## src/rtl/snn_spike_readout.sv

```systemverilog
// snn_spike_readout: per-neuron spike counting over a frame, then a sequential argmax scan
// whose winner is offered on a valid/ready handshake.
module snn_spike_readout #(
    parameter  int N  = 96,
    parameter  int CW = 8,
    parameter  int TW = 16,
    localparam int IW = $clog2(N)
) (
    input  logic          clk,
    input  logic          rstn,
    input  logic [N-1:0]  spikes_vec,
    input  logic          spike_valid,
    input  logic          frame_start,
    input  logic          frame_end,
    output logic          busy,
    output logic          result_valid,
    input  logic          result_ready,
    output logic [IW-1:0] winner_idx,
    output logic [CW-1:0] winner_count,
    output logic [TW-1:0] total_spikes,
    output logic          no_spike,
    output logic          overrun,
    input  logic [IW-1:0] cnt_addr,
    output logic [CW-1:0] cnt_data
);
    localparam logic [IW:0] LN = (IW+1)'(N);

    typedef enum logic [1:0] {S_IDLE, S_ACCUM, S_SCAN, S_HOLD} state_t;

    state_t        r_state, w_next;
    logic [CW-1:0] r_cnt [N];
    logic [CW-1:0] w_cnt_next [N];
    logic [TW-1:0] r_total;
    logic [TW:0]   w_pop, w_sum;
    logic [IW:0]   r_scan_i;
    logic [IW-1:0] r_best_idx, r_win_idx;
    logic [CW-1:0] r_best_cnt, r_win_cnt, r_cnt_data;
    logic          r_no_spike, r_overrun;
    logic          w_start, w_add, w_scan_done, w_blocked;

    assign w_start     = frame_start & (r_state == S_IDLE || r_state == S_ACCUM);
    assign w_add       = spike_valid & (r_state == S_ACCUM);
    assign w_scan_done = r_scan_i == LN;
    assign w_blocked   = (r_state == S_SCAN || r_state == S_HOLD) & (spike_valid | frame_start | frame_end);

    always_comb begin
        w_next = r_state;
        case (r_state)
            S_IDLE:  w_next = frame_start ? S_ACCUM : S_IDLE;
            S_ACCUM: w_next = (spike_valid && frame_end) ? S_SCAN : S_ACCUM;
            S_SCAN:  w_next = w_scan_done ? S_HOLD : S_SCAN;
            S_HOLD:  w_next = result_ready ? S_IDLE : S_HOLD;
            default: w_next = S_IDLE;
        endcase
    end

    // Clear takes priority over the add, so a restart with a row present loads that row.
    always_comb begin
        w_pop = '0;
        for (int n = 0; n < N; n++) begin
            w_pop = w_pop + {{TW{1'b0}}, spikes_vec[n]};
            w_cnt_next[n] = w_start ? {{(CW-1){1'b0}}, w_add & spikes_vec[n]} :
                            (w_add && spikes_vec[n] && r_cnt[n] != '1) ? r_cnt[n] + 1'b1 : r_cnt[n];
        end
        w_sum = {1'b0, w_start ? {TW{1'b0}} : r_total} + (w_add ? w_pop : '0);
    end

    always_ff @(posedge clk or negedge rstn) begin
        if (!rstn) begin
            r_state    <= S_IDLE;
            r_cnt      <= '{default: '0};
            r_total    <= '0;
            r_scan_i   <= '0;
            r_best_idx <= '0;
            r_best_cnt <= '0;
            r_win_idx  <= '0;
            r_win_cnt  <= '0;
            r_no_spike <= 1'b0;
            r_overrun  <= 1'b0;
            r_cnt_data <= '0;
        end else begin
            r_state    <= w_next;
            r_cnt      <= w_cnt_next;
            r_total    <= w_sum[TW] ? '1 : w_sum[TW-1:0];
            r_cnt_data <= ({1'b0, cnt_addr} < LN) ? r_cnt[cnt_addr] : '0;
            if (w_start)
                r_overrun <= 1'b0;
            else if (w_blocked)
                r_overrun <= 1'b1;
            // One neuron per cycle; strict compare keeps the lowest index on ties.
            if (r_state != S_SCAN) begin
                r_scan_i   <= '0;
                r_best_idx <= '0;
                r_best_cnt <= '0;
            end else if (!w_scan_done) begin
                if (r_cnt[r_scan_i[IW-1:0]] > r_best_cnt) begin
                    r_best_cnt <= r_cnt[r_scan_i[IW-1:0]];
                    r_best_idx <= r_scan_i[IW-1:0];
                end
                r_scan_i <= r_scan_i + 1'b1;
            end else begin
                r_win_idx  <= r_best_idx;
                r_win_cnt  <= r_best_cnt;
                r_no_spike <= r_best_cnt == '0;
            end
        end
    end

    assign busy         = r_state != S_IDLE;
    assign result_valid = r_state == S_HOLD;
    assign winner_idx   = r_win_idx;
    assign winner_count = r_win_cnt;
    assign total_spikes = r_total;
    assign no_spike     = r_no_spike;
    assign overrun      = r_overrun;
    assign cnt_data     = r_cnt_data;
endmodule

```

## config.mk

```make
export PLATFORM = ihp-sg13g2
export DESIGN_NAME = snn_spike_readout
export DESIGN_NICKNAME = d
export VERILOG_FILES = /design/src/rtl/snn_spike_readout.sv
export SDC_FILE = /design/constraint.sdc
export NUM_CORES = 2
export LEC_CHECK = 0
export ABC_AREA = 1
export BUFFER_PORTS_ARGS = -buffer_cell sg13g2_buf_2
export CELL_PAD_IN_SITES_DETAIL_PLACEMENT = 0
export CELL_PAD_IN_SITES_GLOBAL_PLACEMENT = 2
export CORE_UTILIZATION = 43
export DETAILED_ROUTE_END_ITERATION = 10
export GPL_TIMING_DRIVEN = 0
export PLACE_DENSITY = 0.95
export SKIP_CTS_REPAIR_TIMING = 1
export SLEW_MARGIN = 40
export SYNTH_ARGS = -nofsm -noshare
export SYNTH_HDL_FRONTEND = slang
export SYNTH_SLANG_ARGS = --single-unit
```

## constraint.sdc

```tcl
create_clock -name clk -period 12.2 [get_ports clk]
set_input_delay 0.61 -clock clk [delete_from_list [all_inputs] [get_ports clk]]
set_output_delay 0.61 -clock clk [all_outputs]
set_load 0.01 [all_outputs]
```

==> results.txt <==
Outcome - finished, violations left
Failing checks - fanout limit
Post-synthesis register bit count - 834
Hold Vio Cnt, Final - 0
Post-layout nets - 9497
Global Route Usage Sum - 23.8%
Synth cell count leaders - 1154 x a21oi_1, 1090 x inv_1, 1034 x nor2_1
Drt drc - 0
Ranking of synthesized cells by area - dfrbpq_1 39%, a21oi_1 10%, o21ai_1 8.4%, nor2_1 7.2%, nor3_1 5.9%
CP dominant cell by count - buf_1
Syn Nets - 8688
Max-fanout violation count - 3
Inserted Clock Buffers - 122
Register area share after synthesis - 39.1%
CTS Root Cell - buf_16
Critical Path End Type - flip-flop
Synth area leader - dfrbpq_1
Die Span Y - 528 um
Syn_area_per_cell - 12.2 um2
Crit-path max FO - 8
Worst-skew pair later-pin latency - 0.41 ns
Netlist cell types - 35
Final Skew - 0.0406 ns
Crit path max-delay cell type - buf_1
Crit path largest cell delay - 0.57 ns
H-tree lvl count - 4
GP Congestion - 0.809
Least-Margin Pin Slew - 0.909 ns
CP top delay family - buffers and inverters
Clk slew on worst S/H paths - 0.02 ns
Overflow left after global routing - 0
Via density - 7.95
Peak supply drop - 18.1 mV
Crit path DAT - 8.14 ns
Largest net degree at the start of global routing - 17
Register area - 40900 um2
Fmax - 127 MHz
Die width - 528 um
Rel. slew slack - 63.8%
Leak - 8290 nW
Dpl cells - 9264
Gate Count Post-Synth - 8579
Final setup vio count - 0
Layout cell share with drive strength beyond 1 - 4.52%
Vias post-DR - 74800
Post-Syn Area - 105000 um2
Core ar. - 242000 um2
First-pass iteration count of the detailed router - 10
DRT antenna net count - 0
Layout fillers - 15100
Fin. max-slew vios - 0
Top-count cell post-synth - a21oi_1
Crit share post-route - 64.7%
Initial antenna violation count - 6
Area growth, synth to finish - 10.7%
Drt initial violations - 12300
Max-cap violations - 0
Global-route wire length before repair - 684000 um
Fin cells - 9408
# IOs - 152
Rows - 130
RSZ-0062 raised after global routing - no
Detailed placer's ending HPWL - 438000 um
Post-synth top area share - 39.1%
Yosys warns - 1
CP Buf/Inv Count - 20
CTS Buffer Depth - 3
Combined area of the multi-input logic cells - 51800 um2
Die area - 279000 um2
CTS sink count - 834
Avg WL per Cell - 56.8 um
Post-Route WL - 535000 um
Cell Pwr Density - 85.9 nW/um2
Input/output buffers - 115
CTS tree - built
Setup CP Type - flip-flop to flip-flop
CP Launch Type - flip-flop
N_taps - 0
Starting density of the core - 43.2%
Final Critical Period - 7.90 ns
Most used DFF post-synth - dfrbpq_1
Worst min-delay path class - flip-flop to flip-flop
Vias in the first global route - 65600
Final TNS setup - 0 ns
Worst Path Required - 12.44 ns
==> cells by family after synthesis <==
kind of cell    count (synthesis)  synth area share (%)
compound gates               2227                  19.6
buf+inv                      1850                  11.4
flops                         834                  39.1
simple gates                 3559                  28.4
xor+xnor                      109                  1.51
==> per-stage QoR <==
stage               power, mW  cell area [um2]  worst slack (ns)  hold slack, ns  util (%)
CTS                      9.75           116000              5.16           0.248      47.8
global placement         7.28           106000             0.116           0.279      43.6
detailed placement       7.36           110000              5.21           0.281      45.3
global route             10.2           116000              4.84           0.237      47.8
floorplan                6.11           105000              7.74           0.270         -
finish                   9.94           116000              4.30           0.286      47.8
==> worst min-delay path, cell delays in order, from the launching register on <==
cell and delay [ns]:
dfrbpq_1 0.17, nand2_1 0.04, o21ai_1 0.04
==> registers in the layout, summed over array words and instances (netlist names) <==
register,flops
r_best_idx,7
cnt_data,8
r_state,2
overrun,1
winner_count,8
r_cnt,768
no_spike,1
r_best_cnt,8
r_scan_i,8
total_spikes,16
winner_idx,7
==> area by class of cell <==
| cell class | count | area share [%] |
|---|---|---|
| clock inverter | 1 | 0.00470 |
| timing repair buffer | 685 | 4.48 |
| antenna | 13 | 0.0612 |
| inverter | 1105 | 5.22 |
| buffer | 745 | 5.04 |
| clock buffer | 130 | 5.10 |
| multi-input combinational | 5895 | 44.8 |
| sequential | 834 | 35.3 |
==> path summary, 6_finish.rpt <==
path | from | endpoint | slack [ns] | cells past startpoint
hold reg to reg | winner_count[2] | winner_count[2] | 0.29 | 2
max in group asynchronous | rstn | r_cnt[57] | 9.65 | 8
setup reg to reg | r_scan_i[2] | r_best_idx[4] | 4.30 | 31
hold / removal | winner_count[2] | winner_count[2] | 0.29 | 2
min in group asynchronous | rstn | r_cnt[565] | 1.42 | 3
setup / recovery | r_scan_i[2] | r_best_idx[4] | 4.30 | 31
==> cells in the final DEF, fill, tap and decap left out, drive strengths merged, types with 5 or more instances in the layout <==
cell and instances:
nor4 7, nor2 1040, o21ai 973, dfrbpq 834, a221oi 11, buf 1560
nor2b 84, nand2b 140, a21o 30, a22oi 44, antennanp 13, nor3 682
a21oi 1169, or2 5, nand2 803, inv 1106, and2 17, nand3 653
xor2 19, nand3b 29, nand4 87, xnor2 90, and3 7
==> metal layers <==
layer	wire length (um)	vias up	track usage, %
Metal3	211000	7719	36.9
Metal2	168000	33200	42.1
Metal1	-	30600	-
Metal5	49800	-	5.11
Metal4	106000	3260	12.2
==> power breakdown <==
group          internal, mW  switching [mW]
sequential             4.04          0.0870
combinational         0.981            2.38
clock                  1.55           0.901
No activity file was read; power rests on OpenSTA's default activity.
